`config.mk`:
```
export PLATFORM = asap7
export DESIGN_NAME = hazard_ctrl
export DESIGN_NICKNAME = d
export VERILOG_FILES = /design/src/rtl/hazard_ctrl.sv
export SDC_FILE = /design/constraint.sdc
export NUM_CORES = 1
export LEC_CHECK = 0
export ABC_AREA = 1
export CELL_PAD_IN_SITES_DETAIL_PLACEMENT = 2
export CELL_PAD_IN_SITES_GLOBAL_PLACEMENT = 2
export CORE_UTILIZATION = 42
export CORNER = BC
export DETAILED_ROUTE_END_ITERATION = 16
export DONT_BUFFER_PORTS = 1
export PLACE_DENSITY = 0.79
export SYNTH_ARGS = -nofsm -noshare
export SYNTH_HDL_FRONTEND = slang
export SYNTH_SLANG_ARGS = --single-unit
export TNS_END_PERCENT = 20
```
`constraint.sdc`:
```
# times in ps, capacitances in fF
create_clock -name clk_i -period 400 [get_ports clk_i]
set_clock_uncertainty 15 [all_clocks]
set_input_delay 80 -clock clk_i [delete_from_list [all_inputs] [get_ports clk_i]]
set_output_delay 80 -clock clk_i [all_outputs]
set_load 5 [all_outputs]
```
`src/rtl/hazard_ctrl.sv`:
```
// hazard_ctrl: pipeline hazard controller for a 5-stage in-order core.
// Produces per-stage write enables and bubble injects for load-use
// hazards, taken branches and data-memory waits, with a bounded memory
// wait (timeout raises a sticky error), plus a saturating stall counter.
module hazard_ctrl #(
  parameter int MEM_TIMEOUT = 16,
  parameter int CNT_W       = 16
) (
  input  logic             clk_i,
  input  logic             rst_ni,
  input  logic [4:0]       id_rs1_i,
  input  logic [4:0]       id_rs2_i,
  input  logic             id_use_rs1_i,
  input  logic             id_use_rs2_i,
  input  logic [4:0]       ex_rd_i,
  input  logic             ex_mem_read_i,
  input  logic             ex_br_taken_i,
  input  logic             mem_req_i,
  input  logic             mem_ready_i,
  output logic             pc_en_o,
  output logic             if_id_en_o,
  output logic             id_ex_en_o,
  output logic             ex_mem_en_o,
  output logic             if_id_flush_o,
  output logic             id_ex_flush_o,
  output logic             mem_err_o,
  output logic [CNT_W-1:0] stall_cnt_o
);

  // The wait counter only has to reach MEM_TIMEOUT-1.
  localparam int WCNT_W = (MEM_TIMEOUT > 1) ? $clog2(MEM_TIMEOUT) : 1;
  localparam logic [WCNT_W-1:0] WAIT_LAST = WCNT_W'(MEM_TIMEOUT - 1);

  typedef enum logic {
    RUN      = 1'b0,
    MEM_WAIT = 1'b1
  } state_e;

  state_e            state_q, state_d;
  logic [WCNT_W-1:0] waitCnt_q, waitCnt_d;
  logic              memErr_q, memErr_d;
  logic [CNT_W-1:0]  stallCnt_q, stallCnt_d;

  logic timeout;
  logic memStall;
  logic luHazard;

  assign timeout  = (state_q == MEM_WAIT) && (waitCnt_q == WAIT_LAST);
  assign memStall = mem_req_i && !mem_ready_i && !timeout;
  assign luHazard = ex_mem_read_i && (ex_rd_i != 5'd0) &&
                    ((id_use_rs1_i && (id_rs1_i == ex_rd_i)) ||
                     (id_use_rs2_i && (id_rs2_i == ex_rd_i)));

  // Prioritised enable/flush decode; everything is held low while reset is asserted.
  always_comb begin
    pc_en_o       = 1'b0;
    if_id_en_o    = 1'b0;
    id_ex_en_o    = 1'b0;
    ex_mem_en_o   = 1'b0;
    if_id_flush_o = 1'b0;
    id_ex_flush_o = 1'b0;
    if (!rst_ni) begin
      pc_en_o = 1'b0;
    end else if (memStall) begin
      pc_en_o = 1'b0;
    end else if (ex_br_taken_i) begin
      pc_en_o       = 1'b1;
      if_id_en_o    = 1'b1;
      id_ex_en_o    = 1'b1;
      ex_mem_en_o   = 1'b1;
      if_id_flush_o = 1'b1;
      id_ex_flush_o = 1'b1;
    end else if (luHazard) begin
      // Hold PC and IF/ID, push one bubble into ID/EX; the bubble clears the load next cycle.
      id_ex_en_o    = 1'b1;
      ex_mem_en_o   = 1'b1;
      id_ex_flush_o = 1'b1;
    end else begin
      pc_en_o     = 1'b1;
      if_id_en_o  = 1'b1;
      id_ex_en_o  = 1'b1;
      ex_mem_en_o = 1'b1;
    end
  end

  // Next-state logic for the memory-wait FSM, the sticky error and the stall counter.
  always_comb begin
    state_d    = state_q;
    waitCnt_d  = waitCnt_q;
    // A timeout only counts as an error if the access was still pending and not completing.
    memErr_d   = memErr_q | (timeout && mem_req_i && !mem_ready_i);
    stallCnt_d = stallCnt_q;
    if (!pc_en_o && (stallCnt_q != {CNT_W{1'b1}})) begin
      stallCnt_d = stallCnt_q + CNT_W'(1);
    end
    case (state_q)
      RUN: begin
        if (memStall) begin
          state_d   = MEM_WAIT;
          waitCnt_d = '0;
        end
      end
      MEM_WAIT: begin
        if (mem_ready_i || !mem_req_i || timeout) begin
          state_d   = RUN;
          waitCnt_d = '0;
        end else begin
          waitCnt_d = waitCnt_q + WCNT_W'(1);
        end
      end
      default: begin
        state_d   = RUN;
        waitCnt_d = '0;
      end
    endcase
  end

  // State registers; reset abandons any wait without flagging an error.
  always_ff @(posedge clk_i or negedge rst_ni) begin
    if (!rst_ni) begin
      state_q    <= RUN;
      waitCnt_q  <= '0;
      memErr_q   <= 1'b0;
      stallCnt_q <= '0;
    end else begin
      state_q    <= state_d;
      waitCnt_q  <= waitCnt_d;
      memErr_q   <= memErr_d;
      stallCnt_q <= stallCnt_d;
    end
  end

  assign mem_err_o   = memErr_q;
  assign stall_cnt_o = stallCnt_q;

endmodule

```
## Word-level counts from Yosys, hierarchy flattened

Cells that the tools add are included.

- Bits in writable memories: 0
- Register bits: 22
- Bits in latches: 0
- Bits in read-only memories: 0
- Output and inout bits: 23
- Memories kept: 0
- Logic and storage cells: 50

- Bitwise logic cells: 2
- Eq/ne operators: 5
- $lt $le $gt $ge: 0
- Reductions and logical operators: 18
- Div/mod/pow operators: 0
- Mux-type cells: 19
- $add $sub $neg: 2
- Multipliers: 0
- Shift-type cells: 0

Operator list:

| operator | number |
|---|---|
| adder 16 x 1 -> 16 bit (second input constant) | 1 |
| inequality test 16 bit (second input constant) | 1 |
| two-way mux 1 bit | 15 |
| equality test 5 bit | 2 |
| logical AND 1 bit | 10 |
| two-way mux 4 bit | 2 |
| case mux 4 bit (2 select lines) | 1 |
| nonzero test 5 bit | 1 |
| adder 4 x 1 -> 4 bit (second input constant) | 1 |
| equality test 4 bit (second input constant) | 1 |
| zero test 1 bit | 4 |
| logical OR 1 bit | 3 |
| inequality test 2 bit (second input constant) | 1 |
| case mux 1 bit (2 select lines) | 1 |
| inverter 1 bit | 1 |
| bitwise OR 1 bit | 1 |

## Depth between registers and ports, before layout

Gate-level depths: netlist of run 1.

- Word-level depth: 10
- Depth in mapped cells: 10

## Least setup slack after synthesis of run 1

OpenSTA, ideal clock, no wires.

- Kind: input-to-output
- Start point: in id_rs2_i[3]
- End point: out pc_en_o
- Setup slack: 78.6 ps
- Cell stages on the path: 7
- Arrival: 226.4 ps
- Path through: XNOR2x2 AND3x1 NAND2x1 AOI21x1 AOI21x1 BUFx3 BUFx2

- Cells in the longest elaborated chain, start to end: 8

Ends and longest elaborated chain:

| what | RTL line | text |
|---|---|---|
| start, declared | 12 | `input logic [4:0] id_rs2_i,` |
| equality test 5 bit | 52 | `(id_use_rs2_i && (id_rs2_i == ex_rd_i)));` |
| logical AND 1 bit | 52 |  |
| logical OR 1 bit | 51 | `((id_use_rs1_i && (id_rs1_i == ex_rd_i)) \|\|` |
| logical AND 1 bit | 50 | `assign luHazard = ex_mem_read_i && (ex_rd_i != 5'd0) &&` |
| two-way mux 1 bit (4 in a row) | - |  |
| end, declared | 20 | `output logic pc_en_o,` |

No other way between the ends.

## Final worst setup path of run 1

- Start point: reg waitCnt_q[0]
- End point: out id_ex_flush_o

- Cells in the longest elaborated chain, start to end: 6

Ends and longest elaborated chain:

| what | RTL line | text |
|---|---|---|
| start, declared | 40 | `logic [WCNT_W-1:0] waitCnt_q, waitCnt_d;` |
| start signal, assigned | 127 | `waitCnt_q <= waitCnt_d;` |
| equality test 4 bit | 48 | `assign timeout = (state_q == MEM_WAIT) && (waitCnt_q == WAIT_LAST);` |
| logical AND 1 bit | 48 |  |
| zero test 1 bit | 49 | `assign memStall = mem_req_i && !mem_ready_i && !timeout;` |
| logical AND 1 bit | 49 |  |
| two-way mux 1 bit | 64 | `end else if (memStall) begin` |
| two-way mux 1 bit | 62 | `if (!rst_ni) begin` |
| end, declared | 25 | `output logic id_ex_flush_o,` |

No other way between the ends.

==> impl_metrics.yaml, run 1 <==
placed_design:
  dp.cells: 242
  numPortBuffers: 0
  dpl.hpwl_um: 370
  routabilityCongestion: 0.527
  dpl_cell_area_um2: 26.0
global_routing:
  track_usage_pct: 6.26
  grt_pass1_wl_um: 711
  grt_pass1_vias: 1533
  grt_overflow: 0
  grt_max_degree: 24
yosys:
  yosys_warnings: 1
  syn_inst: 170
  yosysMostFrequentCell: "INVx1"
  netlist_area_um2: 23.8
  yosys-top-cells-area: "DFFASRHQNx1 (35%), OAI21x1 (13%), XOR2x2 (11%), INVx1 (5.9%), NOR2x1 (4.8%)"
  synthFlopType: "DFFASRHQNx1"
  synth_commonest_cells: "INVx1 (32), OAI21x1 (27), DFFASRHQNx1 (22)"
  synth.largest_area_cell: "DFFASRHQNx1"
  async_flop_share_pct: 100
  post_synth.cell_area_avg_um2: 0.140
  ys_types: 28
  ys_ff_latch: 22
  synth_top_cell_area_share_pct: 35.0
  ys_seq_area_share_pct: 35.0
sta:
  timing.final.crit_share_pct: 83.5
  slew_headroom_pct: 74.0
  rsz0062_at_grt: "false"
  hold_violations: 0
  setup_tns_ps: 0
  final-max-slew-violation-count: 0
  worstMarginPinSlew_ps: 83.4
  max_freq_mhz: 2990
  finalSetupViolCount: 0
  min_period_ps: 334
critical_path:
  required_ps: 305
  arrival_ps: 239
  cp_slowest_stage_delay_ps: 58
  cpLargestDelayFamily: "simple AND/OR/NAND/NOR gates"
  cp_num_buf_inv: 1
  crit_slowest_cell: "DFFASRHQNx1"
  crit_path_max_fanout: 5
  path_cells: "OR4x1, OR2x2, NAND2x2, NAND2x2, INVx1, AO21x1"
  endpoint_kind: "output port"
  worstSetupPathType: "flip-flop to output port"
  cp-start-kind: "flip-flop"
  critPathMostFrequentCell: "NAND2x2"
final_layout:
  area.growth.synth_to_final_pct: 10.9
  fin_nets: 216
  antenna_cells: 0
  post-route-util_pct: 48.6
  instances_no_fill: 246
  drive_above_1_share_pct: 21.9
  fill_cells: 365
  multiInputGateArea_um2: 13.3
  final_area_um2: 26.4
  ff_latch_area_um2: 8.34
clock_network:
  path_clk_slew_ps: 31
  clk_latency_ps: 37
  htree_levels: 1
  cts_root_buf: "BUFx2"
  cts.repair.resized: 0
  ctsHoldBuffers: 0
  cts_buffers: 3
  cts_tree: "done"
  clk_path_buf_depth: 2
  cts_num_sinks: 22
  cts_setup_buffers: 0
routing:
  via_count: 1454
  antenna_left: 0
  dr.pass1.iters: 4
  drc: 0
  drt-initial-drc-count: 23
  routed_via_density: 5.91
  wl_per_cell_um: 1.80
  wirelength_um: 444
floorplan:
  die_h_um: 9.53
  ioPinCount: 46
  core_um2: 54.3
  initial_core_util_pct: 43.8
  fp.dieArea_um2: 90.7
  fp.dieW_um: 9.53
  rows: 27
pwr:
  p_leak_uw: 0.0126
  irDropWorstVdd_uv: 2090
  p_per_area_nw_per_um2: 11900
hold_path:
  hold_class: "input port to asynchronous set/reset pin"
flow_run:
  drv_cap: 0
status:
  status: "completed"
-- through the flow --
step | power, µW | hold WS, ps | setup WS [ps]
2_1_floorplan | 259 | 34.6 | 78.6
3_3_place_gp | 267 | 36.2 | 106
3_5_place_dp | 270 | 38.3 | 104
4_1_cts | 317 | 6.20 | 64.1
5_1_grt | 325 | 4.53 | 57.2
6_report | 314 | 6.21 | 65.8
-- final timing paths --
kind	start	depth (start not counted)	slack [ps]	to
worst max-delay path	waitCnt_q[0]$_DFFE_PN0P_	6	66	id_ex_flush_o
worst min-delay path	rst_ni	0	6	stall_cnt_o[10]$_DFFE_PN0P_
worst max register to register	waitCnt_q[0]$_DFFE_PN0P_	9	111	stall_cnt_o[1]$_DFFE_PN0P_
worst min register to register	waitCnt_q[3]$_DFFE_PN0P_	2	39	waitCnt_q[3]$_DFFE_PN0P_
max in group asynchronous	rst_ni	0	349	stall_cnt_o[12]$_DFFE_PN0P_
min in group clk_i	waitCnt_q[3]$_DFFE_PN0P_	2	39	waitCnt_q[3]$_DFFE_PN0P_
-- cell usage in the layout, fill, tap and decap left out --
master,count
AND2x2,2
AND3x1,3
AO21x1,6
AO22x1,1
AO32x1,2
AOI21x1,4
BUFx2,3
BUFx3,2
BUFx8,1
DFFASRHQNx1,22
INVx1,32
INVx2,4
NAND2x1,9
NAND2x2,2
NAND3x1,1
NAND3x2,2
NOR2x1,13
NOR2x2,1
NOR3x1,3
NOR3x2,2
OAI21x1,27
OAI22x1,2
OR2x2,1
OR3x1,1
OR4x1,2
TIEHIx1,22
XNOR2x2,6
XOR2x2,16
-- logic make-up after synthesis --
logic type / after synthesis / synth area share, %
and+or+nand+nor: 42 / 21.0
buffers and inverters: 41 / 8.82
DFF: 22 / 35.0
xor gates and xnor gates: 22 / 14.8
AOI/OAI and AO/OA: 42 / 20.2
other: 1 / 0.184
-- worst register-to-register path, stage delays in order, from the launching register on --
cell and delay [ps]:
DFFASRHQNx1 58, OR4x1 34, OR2x2 22, NAND2x2 11, NAND2x2 11, AOI21x1 39, BUFx3 37, NOR2x2 13
INVx2 31, OAI21x1 13
-- flip-flops by register name, summed over array words and instances, names as in the netlist --
| signal | count |
|---|---|
| mem_err_o | 1 |
| state_q | 1 |
| waitCnt_q | 4 |
| stall_cnt_o | 16 |
-- report_power, final --
part | total [µW] | leakage [µW] | switching, µW | internal (µW)
clock network | 48.3 | 0.000283 | 26.8 | 21.5
registers | 110 | 0.00235 | 20.1 | 89.5
logic | 156 | 0.00993 | 99.8 | 56.3
-- layer usage --
metal / GRT usage, % / vias up / wire, µm
M7: 0 / - / 0
M6: 0 / 0 / 0
M5: 2.21 / 0 / 26
M4: 3.72 / 28 / 54
M3: 13.4 / 86 / 220
M2: 11.2 / 788 / 142
M1: - / 552 / -
-- final cells by class --
class	count	area share [%]
clock buffers	4	1.49
inverters	36	6.19
multi-input cells	106	50.4
flip-flops and latches	22	31.6
well taps	54	5.97
tie cells	22	3.65
repair buffers	2	0.663
Note: power is estimated with default switching activity, not from simulation.
==> run 2: changes to the inputs <==
--- a/config.mk
+++ b/config.mk
@@ -8,11 +8,11 @@
 export ABC_AREA = 1
 export CELL_PAD_IN_SITES_DETAIL_PLACEMENT = 2
 export CELL_PAD_IN_SITES_GLOBAL_PLACEMENT = 2
-export CORE_UTILIZATION = 42
+export CORE_UTILIZATION = 40
 export CORNER = BC
 export DETAILED_ROUTE_END_ITERATION = 16
 export DONT_BUFFER_PORTS = 1
-export PLACE_DENSITY = 0.79
+export PLACE_DENSITY = 0.76
 export SYNTH_ARGS = -nofsm -noshare
 export SYNTH_HDL_FRONTEND = slang
 export SYNTH_SLANG_ARGS = --single-unit
==> constraint.sdc (replaced) <==
# times in ps, capacitances in fF
create_clock -name clk_i -period 310 [get_ports clk_i]
set_clock_uncertainty 15 [all_clocks]
set_input_delay 62 -clock clk_i [delete_from_list [all_inputs] [get_ports clk_i]]
set_output_delay 62 -clock clk_i [all_outputs]
set_load 5 [all_outputs]
==> run 2 against run 1 <==
Net effect: non-clock buffer count grew 6; sequential power grew 28%; register-to-register slack got worse by 67 ps; critical endpoint is now if_id_en_o; global-route usage up 0.27 points; cell count increased by 3.3%; clock power is 29% higher; critical path depth is 1 lower; via count up 1.5%; die area increased by 3.9%; highest routed layer unchanged; critical path type unchanged; largest power group unchanged.
==> impl_metrics.yaml, run 2 (synthesized netlist as in run 1, its figures left out) <==
sta:
  finalSetupViolCount: 0
  setup_tns_ps: 0
  timing.final.crit_share_pct: 96.4
  final-max-slew-violation-count: 0
  hold_violations: 0
  max_freq_mhz: 3350
  slew_headroom_pct: 65.6
  min_period_ps: 299
  worstMarginPinSlew_ps: 110
  rsz0062_at_grt: "false"
routing:
  antenna_left: 0
  drc: 0
  m4_length_um: 48
  wl_per_cell_um: 1.93
  routed_via_density: 5.81
  wl_m3_um: 254
  dr.pass1.iters: 2
  via_count: 1476
  wirelength_um: 490
  drt-initial-drc-count: 15
  wl_m2_um: 171
placed_design:
  numPortBuffers: 0
  routabilityCongestion: 0.562
  dpl.hpwl_um: 404
  dpl_cell_area_um2: 26.3
final_layout:
  fin_nets: 222
  ff_latch_area_um2: 8.34
  multiInputGateArea_um2: 13.3
  post-route-util_pct: 46.5
  drive_above_1_share_pct: 24.2
  final_common_cell: "INVx1"
  layout_common_cells: "INVx1 (32), OAI21x1 (27), DFFASRHQNx1 (22), TIEHIx1 (22), XOR2x2 (16)"
  area.growth.synth_to_final_pct: 13.3
  largest_reg_flops: 16
  fill_cells: 392
  antenna_cells: 0
  final_area_um2: 27.0
floorplan:
  rows: 28
  fp.dieW_um: 9.71
  ioPinCount: 46
  fp.dieArea_um2: 94.3
  initial_core_util_pct: 41.0
  core_um2: 58.0
  die_h_um: 9.71
critical_path:
  path_depth: 5
  crit_path_max_fanout: 7
  endpoint_kind: "output port"
  arrival_ps: 222
  cpLargestDelayFamily: "simple AND/OR/NAND/NOR gates"
  required_ps: 233
  cp_slowest_stage_delay_ps: 55
  critPathMostFrequentCell: "NAND2x2"
  worstSetupPathType: "flip-flop to output port"
  cp-start-kind: "flip-flop"
  reg2regPathDepth: 8
  cp_num_buf_inv: 0
  crit_slowest_cell: "DFFASRHQNx1"
  path_cells: "OR4x1, OR2x2, NAND2x2, NAND2x2, AOI21x1"
clock_network:
  cts_num_sinks: 22
  htree_levels: 1
  cts_tree: "done"
  path_clk_slew_ps: 29
  clk_latency_ps: 36
  clk_path_buf_depth: 2
  cts_root_buf: "BUFx2"
  cts_buffers: 3
pwr:
  p_per_area_nw_per_um2: 15300
  p_leak_uw: 0.0131
  irDropWorstVdd_uv: 2310
status:
  status: "completed"
flow_run:
  drv_cap: 0
global_routing:
  grt_max_degree: 23
  grt_pass1_vias: 1570
  grt_pass1_wl_um: 792
  track_usage_pct: 6.53
  grt_overflow: 0
hold_path:
  hold_class: "input port to asynchronous set/reset pin"
[run 2: cell types whose count changed in the layout (fill, tap and decap cells not counted), sizes merged]
cell	delta
BUF	+6
[run 2: report_power, final]
group | switching, µW | total (µW) | internal, µW
Sequential | 25.7 | 141 | 115
Combinational | 134 | 208 | 74.7
Clock | 34.4 | 62.1 | 27.8
[run 2: metrics by stage]
stage                     hold slack [ps]  setup WS, ps  std cells  power (µW)
after floorplan                      30.1          20.9        191         334
after global placement               30.7          49.6        247         346
after detailed placement             30.9          44.1        247         351
after CTS                            18.6          7.34        252         414
after global routing                 19.1          2.13        254         426
final                                17.5          11.2        254         412
[run 2: final timing paths]
path	from	end	slack, ps
setup / recovery	waitCnt_q[1]$_DFFE_PN0P_	if_id_en_o	11
hold / removal	rst_ni	stall_cnt_o[11]$_DFFE_PN0P_	17
setup reg to reg	waitCnt_q[1]$_DFFE_PN0P_	stall_cnt_o[12]$_DFFE_PN0P_	44
hold reg to reg	waitCnt_q[3]$_DFFE_PN0P_	waitCnt_q[3]$_DFFE_PN0P_	38
max in group asynchronous	rst_ni	waitCnt_q[1]$_DFFE_PN0P_	242
min in group clk_i	mem_ready_i	mem_err_o$_DFF_PN0_	28
[run 2: repair_timing]
item / CTS / global route
setup endpoints to repair: 0 / 2
hold buffers: 1 / 0
hold endpoints to repair: 22 / 0
resized for setup: 0 / 0
setup buffers: 0 / 2
[run 2: metal layers]
layer	share of wire [%]	GRT usage, %	up-vias
M1	-	-	562
M2	35	12.7	815
M3	52	14.2	81
M4	9.8	3.29	18
M5	3.1	1.36	0
M6	0	0	0
M7	0	0	-
[run 2: layout make-up]
cell class	instances	area share (%)
repair buffers	8	2.54
clock buffers	4	1.46
flip-flops and latches	22	30.9
multi-input cells	106	49.4
tie cells	22	3.57
inverters	36	6.06
well taps	56	6.06
